## src/rtl/imem_loader.sv

```systemverilog
// imem_loader: turns a host byte stream into 32-bit instruction memory
// writes and holds the CPU in reset until a complete image has arrived.
//
// Ports:
//   clk, rst_n         clock, async active-low reset
//   start              one-cycle pulse, begins a load when not busy
//   in_valid, in_data  host byte stream
//   in_ready           loader takes a byte this cycle
//   wr_en              one-cycle strobe per assembled word
//   wr_addr, wr_data   byte address and big-endian word
//   busy, done, err    load status; done/err held until the next start
//   cpu_hold           processor reset request, released on a clean load
//
// Optional: define IMEM_LOADER_CHECKSUM_EN to expect a trailing XOR
// checksum byte covering the header and all data bytes.
module imem_loader #(
   parameter int unsigned DEPTH     = 32,
   parameter logic [31:0] BASE_ADDR = 32'h0000_0000
) (
   input  logic        clk,
   input  logic        rst_n,
   input  logic        start,
   input  logic        in_valid,
   input  logic [7:0]  in_data,
   output logic        in_ready,
   output logic        wr_en,
   output logic [31:0] wr_addr,
   output logic [31:0] wr_data,
   output logic        busy,
   output logic        done,
   output logic        err,
   output logic        cpu_hold
);

   typedef enum logic [2:0] {
      IDLE,
      HDR,
      BYTES,
      WRITE,
      FIN,
      CHK
   } state_t;

   state_t     state;
   logic [1:0] byte_cnt;
   logic [7:0] word_cnt;
   logic [7:0] n_words;
   logic [7:0] csum;

   always_ff @(posedge clk or negedge rst_n) begin
      if (!rst_n) begin
         state    <= IDLE;
         in_ready <= 1'b0;
         wr_en    <= 1'b0;
         wr_addr  <= BASE_ADDR;
         wr_data  <= 32'd0;
         busy     <= 1'b0;
         done     <= 1'b0;
         err      <= 1'b0;
         cpu_hold <= 1'b1;
         byte_cnt <= 2'd0;
         word_cnt <= 8'd0;
         n_words  <= 8'd0;
         csum     <= 8'd0;
      end else begin
         wr_en <= 1'b0;
         unique case (state)
            IDLE, FIN: begin
               if (start) begin
                  state    <= HDR;
                  in_ready <= 1'b1;
                  busy     <= 1'b1;
                  done     <= 1'b0;
                  err      <= 1'b0;
                  cpu_hold <= 1'b1;
                  wr_addr  <= BASE_ADDR;
                  byte_cnt <= 2'd0;
                  word_cnt <= 8'd0;
                  csum     <= 8'd0;
               end
            end
            HDR: begin
               if (in_valid) begin
                  n_words <= in_data;
                  csum    <= in_data;
                  if (in_data == 8'd0) begin
                     state    <= FIN;
                     in_ready <= 1'b0;
                     busy     <= 1'b0;
                     done     <= 1'b1;
                     cpu_hold <= 1'b0;
                  end else if (32'(in_data) > DEPTH) begin
                     state    <= FIN;
                     in_ready <= 1'b0;
                     busy     <= 1'b0;
                     err      <= 1'b1;
                  end else begin
                     state <= BYTES;
                  end
               end
            end
            BYTES: begin
               if (in_valid) begin
                  // shift in MSB first: first byte ends up in [31:24]
                  wr_data  <= {wr_data[23:0], in_data};
                  csum     <= csum ^ in_data;
                  byte_cnt <= byte_cnt + 2'd1;
                  if (byte_cnt == 2'd3) begin
                     state    <= WRITE;
                     in_ready <= 1'b0;
                     wr_en    <= 1'b1;
                  end
               end
            end
            WRITE: begin
               wr_addr  <= wr_addr + 32'd4;
               word_cnt <= word_cnt + 8'd1;
               if (word_cnt + 8'd1 == n_words) begin
`ifdef IMEM_LOADER_CHECKSUM_EN
                  state    <= CHK;
                  in_ready <= 1'b1;
`else
                  state    <= FIN;
                  busy     <= 1'b0;
                  done     <= 1'b1;
                  cpu_hold <= 1'b0;
`endif
               end else begin
                  state    <= BYTES;
                  in_ready <= 1'b1;
               end
            end
`ifdef IMEM_LOADER_CHECKSUM_EN
            CHK: begin
               if (in_valid) begin
                  state    <= FIN;
                  in_ready <= 1'b0;
                  busy     <= 1'b0;
                  if (in_data == csum) begin
                     done     <= 1'b1;
                     cpu_hold <= 1'b0;
                  end else begin
                     err <= 1'b1;
                  end
               end
            end
`endif
            default: begin
               state    <= IDLE;
               in_ready <= 1'b0;
               busy     <= 1'b0;
            end
         endcase
      end
   end

endmodule

```

## config.mk

```make
export PLATFORM = ihp-sg13g2
export DESIGN_NAME = imem_loader
export DESIGN_NICKNAME = d
export VERILOG_FILES = /design/src/rtl/imem_loader.sv
export SDC_FILE = /design/constraint.sdc
export NUM_CORES = 1
export LEC_CHECK = 0
export ABC_AREA = 1
export BUFFER_PORTS_ARGS = -buffer_cell sg13g2_buf_2
export CAP_MARGIN = 20
export CELL_PAD_IN_SITES_DETAIL_PLACEMENT = 2
export CELL_PAD_IN_SITES_GLOBAL_PLACEMENT = 2
export CORE_MARGIN = 20
export CORE_UTILIZATION = 37
export DETAILED_ROUTE_END_ITERATION = 10
export PLACE_DENSITY = 0.83
export REMOVE_ABC_BUFFERS = 1
export SYNTH_ARGS = -nofsm -noshare
export SYNTH_HDL_FRONTEND = slang
export SYNTH_SLANG_ARGS = --single-unit
```

## constraint.sdc

```tcl
create_clock -name clk -period 2.4 [get_ports clk]
set_input_delay 0.48 -clock clk [delete_from_list [all_inputs] [get_ports clk]]
set_output_delay 0.48 -clock clk [all_outputs]
set_load 0.01 [all_outputs]
```

==> qor.yml, run 1 <==
finish:
  area_delta_synth_final_pct: 24.24
  nNetsFinal: 597
  multiInputGateArea_um2: 2678
  diodes: 0
  fillers: 1238
  final-instance-count-excl-fill: 590
  drive_above_1_share_pct: 19.83
  final_area_um2: 9326
  seqCellArea_um2: 4364
yosys:
  synth_largest_area_cell: "dfrbpq_1"
  ys_warn_count: 1
  yosysMostFrequentCell: "dfrbpq_1"
  netlist_area_um2: 7506
  synth_top_cells_by_count: "dfrbpq_1, nand2_1, inv_1, o21ai_1, nor2_1"
  synth_cells: 449
  synthTopCellsByArea: "dfrbpq_1, nand2_1, o21ai_1, mux2_1, inv_1"
  ys_seq_area_share_pct: 58.09
  ys_types: 25
  synth_top_area_share_pct: 58.09
  synth-seq-cells: 89
  synth.avg_cell_area_um2: 16.72
  synthFlopType: "dfrbpq_1"
setup_path:
  r2r_end: "wr_addr[31]"
  critPathMaxStageDelay_ps: 210
  cp_slowest_cell: "dfrbpq_2"
  cp_cell_sequence: "nand2_2 -> nor3_2 -> nand4_1 -> nor3_2 -> nand4_1 -> nor3_2 -> nand4_1 -> nor3_2 -> nand4_1 -> nor3_2 -> nand3_1 -> nor2_1 -> nor2_1 -> nor2_1"
  critPathLaunch: "wr_addr[2]"
  cp.arrival_ps: 2480
  worstPathMaxFanout: 5
  cp.required_ps: 2560
  end_kind: "flip-flop"
  path_class: "reg -> reg"
  worstSetupStartpointType: "flip-flop"
  rr_worst_depth: 14
  critical_path_buf_inv_count: 0
  reg2reg_from: "wr_addr[2]"
  cp_common_cell: "nor3_2"
  cp_top_family: "simple AND/OR/NAND/NOR gates"
  r2r_slack_ps: 80
floorplan:
  io_pins: 82
  die_y_um: 182.4
  nWellTaps: 0
  die_area_um2: 33280
  placementRows: 36
  core_um2: 19330
  die_w_um: 182.4
  start_util_pct: 38.82
pwr:
  powerDensity_nw_per_um2: 581.9
  p_leak_uw: 0.6653
  power_uw: 5427
  ir_drop_mv: 13.48
timing:
  clock.fmax_mhz: 430.4
  worst_pin_slew_ps: 348.1
  whs_ps: 286.1
  hold_viol: 0
  setup_viol: 0
  timing.slew.headroom_pct: 86.12
  drv_slew: 0
  post-route-period-util_pct: 96.81
  skew_ps: 10.75
  rsz0062_at_grt: "yes"
  drv_fanout: 1
  layout_min_cycle_time_ps: 2323
global_routing:
  gr-total-overflow: 0
  grt.total_usage_pct: 6.764
  grt_pass1_vias: 3754
  grt_pass1_wl_um: 25860
  grt_max_degree: 17
  antenna_found_initial: 0
min_path:
  hold_depth: 2
  min_from: "byte_cnt[1]"
  hp-class: "reg -> reg"
  holdPathEnd: "byte_cnt[1]"
place:
  port_buffers: 79
  placed_cell_area_um2: 8379
  dpl.cell_count: 549
  dp_hpwl_um: 12540
  gp_congestion: 0.5109
run_status:
  violations: "max-fanout violations"
  status: "complete, but fails checks"
detailed_routing:
  vias_per_cell: 5.797
  wire_per_inst_um: 28.75
  drtAntennaViolNets: 0
  routed_wl_um: 16970
  drtPass1Iterations: 4
  drt-initial-drc-count: 141
  drc: 0
  vias: 3420
clock_tree:
  cts_htree_levels: 4
  cts_hold_buf: 0
  clockRootBuffer: "buf_8"
  ctsLongestPathBuffers: 2
  cts_sinks: 89
  clk_pin_slew_worst_paths_ps: 30
  clkLatencyLatePin_ps: 300
  cts_tree: "built"
  cts_buffers: 17
run:
  cap_violations: 0
worst register-to-register path, stage by stage, from the launching register on:
cell and delay [ps]:
dfrbpq_2 210, nand2_2 90, nor3_2 120, nand4_1 190
nor3_2 140, nand4_1 190, nor3_2 150, nand4_1 160
nor3_2 160, nand4_1 170, nor3_2 210, nand3_1 160
nor2_1 100, nor2_1 60, nor2_1 80
cells by family (layout without fill, tap and decap cells):
kind of cell,Yosys count,count (layout),share of synthesized area (%)
other,1,2,0.09669
AO/OA/AOI/OAI,73,73,8.895
multiplexers,24,24,5.801
flip-flops,89,89,58.09
buffers and inverters,85,225,6.551
AND/OR/NAND/NOR,163,163,17.86
XOR/XNOR,14,14,2.707
power by group:
group          internal, uW  switching, uW  total (uW)
clock                  1010            465        1470
combinational           504            611        1120
sequential             2630            212        2840
total                  4140           1290        5430
registers in the layout, indices dropped and copies added, names as in the netlist:
register / count
wr_data: 32
wr_addr: 30
n_words: 8
word_cnt: 8
state: 3
byte_cnt: 2
busy: 1
cpu_hold: 1
done: 1
err: 1
in_ready: 1
wr_en: 1
cell type report:
type                       count  area share (%)
sequential                    89           46.79
multi-input combinational    274           28.72
timing repair buffer         131           11.79
clock buffer                  17           8.035
inverter                      70           4.105
clock inverter                 7          0.4086
tie                            2          0.1556
per-stage QoR:
stage / setup TNS [ps] / worst slack, ps / utilization (%)
global placement: 0 / 199.2 / 43.34
global route: -381.4 / -120.0 / 48.24
floorplan: 0 / 237.3 / -
detailed placement: 0 / 26.51 / 43.34
CTS: 0 / 56.04 / 47.45
finish: 0 / 76.58 / 48.24
worst max-delay path by stage:
| stage | to | slack (ps) | depth (start not counted) |
|---|---|---|---|
| floorplan | wr_addr[29] | 240 | 14 |
| global placement | wr_addr[31] | 200 | 14 |
| detailed placement | wr_addr[29] | 30 | 14 |
| CTS | wr_addr[31] | 60 | 14 |
| global route | wr_addr[31] | -120 | 14 |
| finish | wr_addr[31] | 80 | 14 |
cells in the final DEF (no fill, tap or decap), types with 18 or more instances in the layout:
cell      netlist  layout
nor2_1         40      37
dfrbpq_1       89      87
nand2_1        70      69
buf_1          15      49
o21ai_1        50      50
a21oi_1        21      18
mux2_1         24      24
inv_1          69      76
buf_2           0      82
nand3_1        23      23
metal layers:
metal / GRT usage (%) / wire (um)
Metal5: 0 / 0
Metal4: 0.02694 / 163
Metal3: 10.12 / 6888
Metal2: 17.82 / 9913
repair_timing:
item	4_1_cts	5_1_grt
pin swaps	1	12
setup endpoints to repair	2	6
setup buffers	1	16
resized for setup	0	10
gates cloned	0	0
Power figures use the tool's default switching activity.
==> run 2, diff against run 1 <==
Settings changed: CORE_ASPECT_RATIO set to 0.9.
==> run 2 against run 1 <==
Net effect:
- the flow finishes with violations (max-fanout violations, negative setup slack)
- final cell count increased by 6.6%
- register-to-register slack got worse by 250 ps
- critical path depth grew 17
- combinational power up 11%
- routed wire length is 8.4% higher
- final area grew 2.9%
- sequential cell count stayed put
==> qor.yml, run 2 (synthesis gave the netlist of run 1 again) <==
timing:
  clock.fmax_mhz: 389.3
  setup_viol: 3
  rsz0062_at_grt: "yes"
  layout_min_cycle_time_ps: 2568
  hold_viol: 0
  tns_ps: -227.6
  timing.slew.headroom_pct: 86.96
  whs_ps: 293.6
  drv_slew: 0
  post-route-period-util_pct: 107.0
  drv_fanout: 1
  skew_ps: 10.40
  fin_ws_ps: -168.4
  worst_pin_slew_ps: 326.9
finish:
  largest_reg_flops: 32
  reg_top3: "wr_data: 32 flops, wr_addr: 30 flops"
  nNetsFinal: 636
  seqCellArea_um2: 4364
  drive_above_1_share_pct: 18.60
  area_delta_synth_final_pct: 27.89
  diodes: 0
  layout_common_cells: "dfrbpq_1, buf_2, buf_1, inv_1, nand2_1"
  multiInputGateArea_um2: 2664
  fillers: 1273
  largest_register: "wr_data"
  final_common_cell: "dfrbpq_1"
global_routing:
  grt_max_degree: 17
  grt.total_usage_pct: 6.953
  antenna_found_initial: 0
  grt_pass1_vias: 3673
  grt_pass1_wl_um: 26280
  gr-total-overflow: 0
place:
  dp_hpwl_um: 13260
  port_buffers: 79
  gp_congestion: 0.4912
pwr:
  power_uw: 5557
  p_clk_share_pct: 26.6
  pwr-share-seq_pct: 51.1
  ir_drop_mv: 9.561
  power.internal_uw: 4203
  powerDensity_nw_per_um2: 578.8
  switching_share_pct: 24.35
  p_leak_uw: 0.6841
  power.net_switching_uw: 1353
  pwr-share-comb_pct: 22.3
detailed_routing:
  routed_wl_um: 18390
  wl_metal4_um: 178
  wire_per_inst_um: 29.24
  vias: 3571
  drtPass1Iterations: 4
  wl_metal2_um: 11550
  metal3WireLength_um: 6667
  vias_per_cell: 5.677
  drt-initial-drc-count: 145
  drtAntennaViolNets: 0
  drc: 0
clock_tree:
  ctsLongestPathBuffers: 2
  cts_hold_buf: 0
  clockRootBuffer: "buf_8"
  clkLatencyLatePin_ps: 300
  cts_tree: "built"
  cts_buffers: 17
  cts_sinks: 89
  clk_pin_slew_worst_paths_ps: 30
  cts_htree_levels: 4
min_path:
  hp-class: "reg -> reg"
setup_path:
  path_class: "reg -> reg"
  cp_common_cell: "buf_1"
  cp.arrival_ps: 2720
  worstPathMaxFanout: 4
  end_kind: "flip-flop"
  worstSetupStartpointType: "flip-flop"
  critPathMaxStageDelay_ps: 210
  cp.required_ps: 2550
  cp_slowest_cell: "dfrbpq_2"
floorplan:
  core_um2: 19810
  die_w_um: 190.1
  die_y_um: 175.1
  placementRows: 35
  nWellTaps: 0
  start_util_pct: 37.88
  die_area_um2: 33300
  io_pins: 82
run_status:
  status: "complete, but fails checks"
  violations: "max-fanout violations, negative setup slack"
run:
  cap_violations: 0
-- run 2: power groups by stage --
| stage | sequential [uW] | clock (uW) | combinational, uW |
|---|---|---|---|
| after global routing | 2880 | 1560 | 1380 |
| after CTS | 2840 | 1500 | 1130 |
| after global placement | 2830 | 0 | 1050 |
| after detailed placement | 2860 | 0 | 1110 |
| after floorplan | 2860 | 0 | 548 |
| final | 2840 | 1480 | 1240 |
-- run 2: final timing paths --
kind	startpoint	endpoint	slack, ps	cells past startpoint
min in group asynchronous	rst_n	wr_data[8]	420	1
max reg2reg	wr_addr[2]	wr_addr[3]	-170	31
min	byte_cnt[1]	byte_cnt[1]	290	2
max	wr_addr[2]	wr_addr[3]	-170	31
max in group asynchronous	rst_n	wr_addr[6]	1270	4
min reg2reg	byte_cnt[1]	byte_cnt[1]	290	2
-- run 2: per-stage QoR --
| stage | cell area [um2] | setup WS [ps] | utilization (%) | std cells |
|---|---|---|---|---|
| after floorplan | 7405 | 237.3 | - | 435 |
| after global placement | 8402 | 127.4 | 42.41 | 552 |
| after detailed placement | 8402 | -70.97 | 42.41 | 552 |
| after CTS | 9206 | 34.69 | 46.47 | 578 |
| after global routing | 9600 | -351.3 | 48.45 | 629 |
| final | 9600 | -168.4 | 48.45 | 629 |
-- run 2: what timing repair did --
action | CTS | global route
endpoints found under the setup margin | 5 | 7
pin swaps | 1 | 15
setup buffers | 2 | 52
gates resized for setup | 0 | 7
endpoints found under the hold margin | 0 | 0
-- run 2: cell type report --
class	instances	share of cell area [%]
sequential	89	45.45
multi-input combinational	274	27.75
timing repair buffer	170	14.46
clock buffer	17	7.806
inverter	70	3.988
clock inverter	7	0.3969
tie	2	0.1512
-- run 2: layer usage --
layer	vias to the layer above	part of all wire (%)	track usage [%]
Metal3	28	36	9.414
Metal2	1677	63	19.62
Metal1	1866	-	-
Metal4	0	0.97	0
Metal5	-	0	0
-- run 2: worst max-delay path, delay by kind of cell, from the launching register on --
family | cells | cell delay, ps
AOI/OAI and AO/OA | 1 | 110
buffers and inverters | 29 | 2040
DFF | 1 | 210
and+or+nand+nor | 1 | 40
==> run 3, diff against run 2 <==
Settings changed: CORE_MARGIN 20 to 18.
==> run 3 against run 2 <==
Net effect:
- the flow finishes with violations (max-fanout violations)
- via count shrank 3.0%
- worst setup slack gained 180 ps
- critical path depth shrank 14
- maximum frequency grew 7.6%
- power shrank 2.2%
- utilization shrank 1.1 points
- register-to-register slack gained 180 ps
- clock skew grew 1.7 ps
- final area shrank 2.2%
- count of clock-buffer cells in the layout is the same
- die area shrank 4.3%
==> qor.yml, run 3 (synthesis gave the netlist of run 1 again) <==
run_status:
  status: "complete, but fails checks"
  violations: "max-fanout violations"
detailed_routing:
  top_layer_used: "Metal4"
  wire_per_inst_um: 28.72
  drc: 0
  drt-initial-drc-count: 104
  drtPass1Iterations: 4
  routed_wl_um: 17180
  vias: 3465
  vias_per_cell: 5.794
  wl_metal2_um: 10490
  wl_metal4_um: 102
  metal3WireLength_um: 6583
  drtAntennaViolNets: 0
global_routing:
  gr-total-overflow: 0
  grt_pass1_wl_um: 26190
  antenna_found_initial: 0
  grt_max_degree: 17
  grt.total_usage_pct: 7.243
  grt_pass1_vias: 3796
min_path:
  hold_depth: 2
  holdPathEnd: "word_cnt[2]"
  min_from: "word_cnt[2]"
  hp-class: "reg -> reg"
finish:
  postLayoutCoreUtil_pct: 47.39
  final_common_cell: "dfrbpq_1"
  diodes: 0
  largest_reg_flops: 32
  reg_top3: "wr_data: 32 flops, wr_addr: 30 flops"
  final-instance-count-excl-fill: 598
  layout_common_cells: "dfrbpq_1, buf_2, inv_1, nand2_1, buf_1"
  drive_above_1_share_pct: 19.90
  fillers: 1288
  area_delta_synth_final_pct: 25.09
  multiInputGateArea_um2: 2673
  seqCellArea_um2: 4364
  largest_register: "wr_data"
  nNetsFinal: 605
timing:
  layout_min_cycle_time_ps: 2388
  rsz0062_at_grt: "yes"
  timing.slew.headroom_pct: 83.28
  post-route-period-util_pct: 99.50
  setup_viol: 0
  worst_pin_slew_ps: 419.2
  drv_slew: 0
  drv_fanout: 1
  hold_viol: 0
  clock.fmax_mhz: 418.8
  skew_ps: 12.14
  whs_ps: 299.4
floorplan:
  core_um2: 19810
  die_w_um: 186.1
  start_util_pct: 37.88
  io_pins: 82
  nWellTaps: 0
  die_y_um: 171.1
  die_area_um2: 31850
  placementRows: 35
setup_path:
  worstSetupStartpointType: "flip-flop"
  r2r_end: "wr_addr[28]"
  end_kind: "flip-flop"
  r2r_slack_ps: 10
  worstPathMaxFanout: 4
  path_class: "reg -> reg"
  rr_worst_depth: 17
  cp.required_ps: 2570
  cp.arrival_ps: 2560
  reg2reg_from: "wr_addr[2]"
clock_tree:
  cts_htree_levels: 4
  cts_buffers: 17
  clockRootBuffer: "buf_8"
  cts_tree: "built"
  ctsLongestPathBuffers: 2
  cts_sinks: 89
  clk_pin_slew_worst_paths_ps: 30
  cts_hold_buf: 0
  clkLatencyLatePin_ps: 300
pwr:
  ir_drop_mv: 5.404
  powerDensity_nw_per_um2: 578.6
  power.net_switching_uw: 1291
  switching_share_pct: 23.77
  power.internal_uw: 4141
  pwr-share-seq_pct: 52.1
  p_clk_share_pct: 27.4
  pwr-share-comb_pct: 20.4
  p_leak_uw: 0.6928
run:
  cap_violations: 0
place:
  dp_hpwl_um: 12330
  gp_congestion: 0.4668
  dpl.cell_count: 553
  port_buffers: 79
run 3: cell count changes in the layout (fill, tap and decap cells not counted):
cell,before,now
buf_2,85,84
nand2_1,70,69
buf_1,85,54
a21oi_2,1,2
nand2_2,2,3
buf_4,0,1
a21oi_1,20,19
run 3: routing by layer:
metal | vias to the layer above | global-route usage, %
Metal1 | 1803 | -
Metal2 | 1645 | 19.55
Metal5 | - | 0
Metal4 | 0 | 0.04238
Metal3 | 17 | 10.39
run 3: worst max path at each step:
stage               start          end  slack (ps)  cells past startpoint
6_report       wr_addr[2]  wr_addr[28]          10                     17
5_1_grt        wr_addr[2]  wr_addr[28]        -220                     17
4_1_cts        wr_addr[3]  wr_addr[29]          50                     14
3_5_place_dp   wr_addr[2]  wr_addr[29]          60                     14
3_3_place_gp   wr_addr[2]  wr_addr[29]         220                     14
2_1_floorplan  wr_addr[2]  wr_addr[29]         240                     14
run 3: stage by stage:
stage / power [uW] / cell area [um2] / worst slack [ps] / TNS [ps]
floorplan: 3408 / 7405 / 237.3 / 0
global placement: 3882 / 8410 / 218.7 / 0
detailed placement: 3947 / 8410 / 56.72 / 0
CTS: 5467 / 9197 / 50.91 / 0
global route: 5698 / 9390 / -216.3 / -1206
finish: 5433 / 9390 / 11.99 / 0
run 3: cell type report:
type	count	area share [%]
tie	2	0.1546
timing repair buffer	139	12.44
inverter	70	4.077
clock inverter	7	0.4058
clock buffer	17	7.981
multi-input combinational	274	28.46
sequential	89	46.47
run 3: repair_timing:
action,in CTS,in global routing
gates resized for setup,0,8
setup buffers,0,21
setup endpoints to repair,0,8
run 3: worst max-delay path, cell delays in order, from the launching register on:
cell	delay, ps
dfrbpq_2	200
nand2_2	70
nor3_2	140
nand4_1	140
buf_2	110
nor3_2	100
nand4_1	170
nor3_2	160
nand4_1	190
nor3_2	160
nand4_1	140
buf_2	110
nor3_2	170
nand3_1	120
buf_4	100
buf_1	70
nand2_2	40
a21oi_2	70
run 3: power by group through the flow:
| stage | Combinational, uW | Clock [uW] | Sequential [uW] |
|---|---|---|---|
| final | 1110 | 1490 | 2830 |
| after global routing | 1250 | 1580 | 2880 |
| after CTS | 1110 | 1510 | 2840 |
| after detailed placement | 1100 | 0 | 2850 |
| after global placement | 1060 | 0 | 2830 |
| after floorplan | 548 | 0 | 2860 |
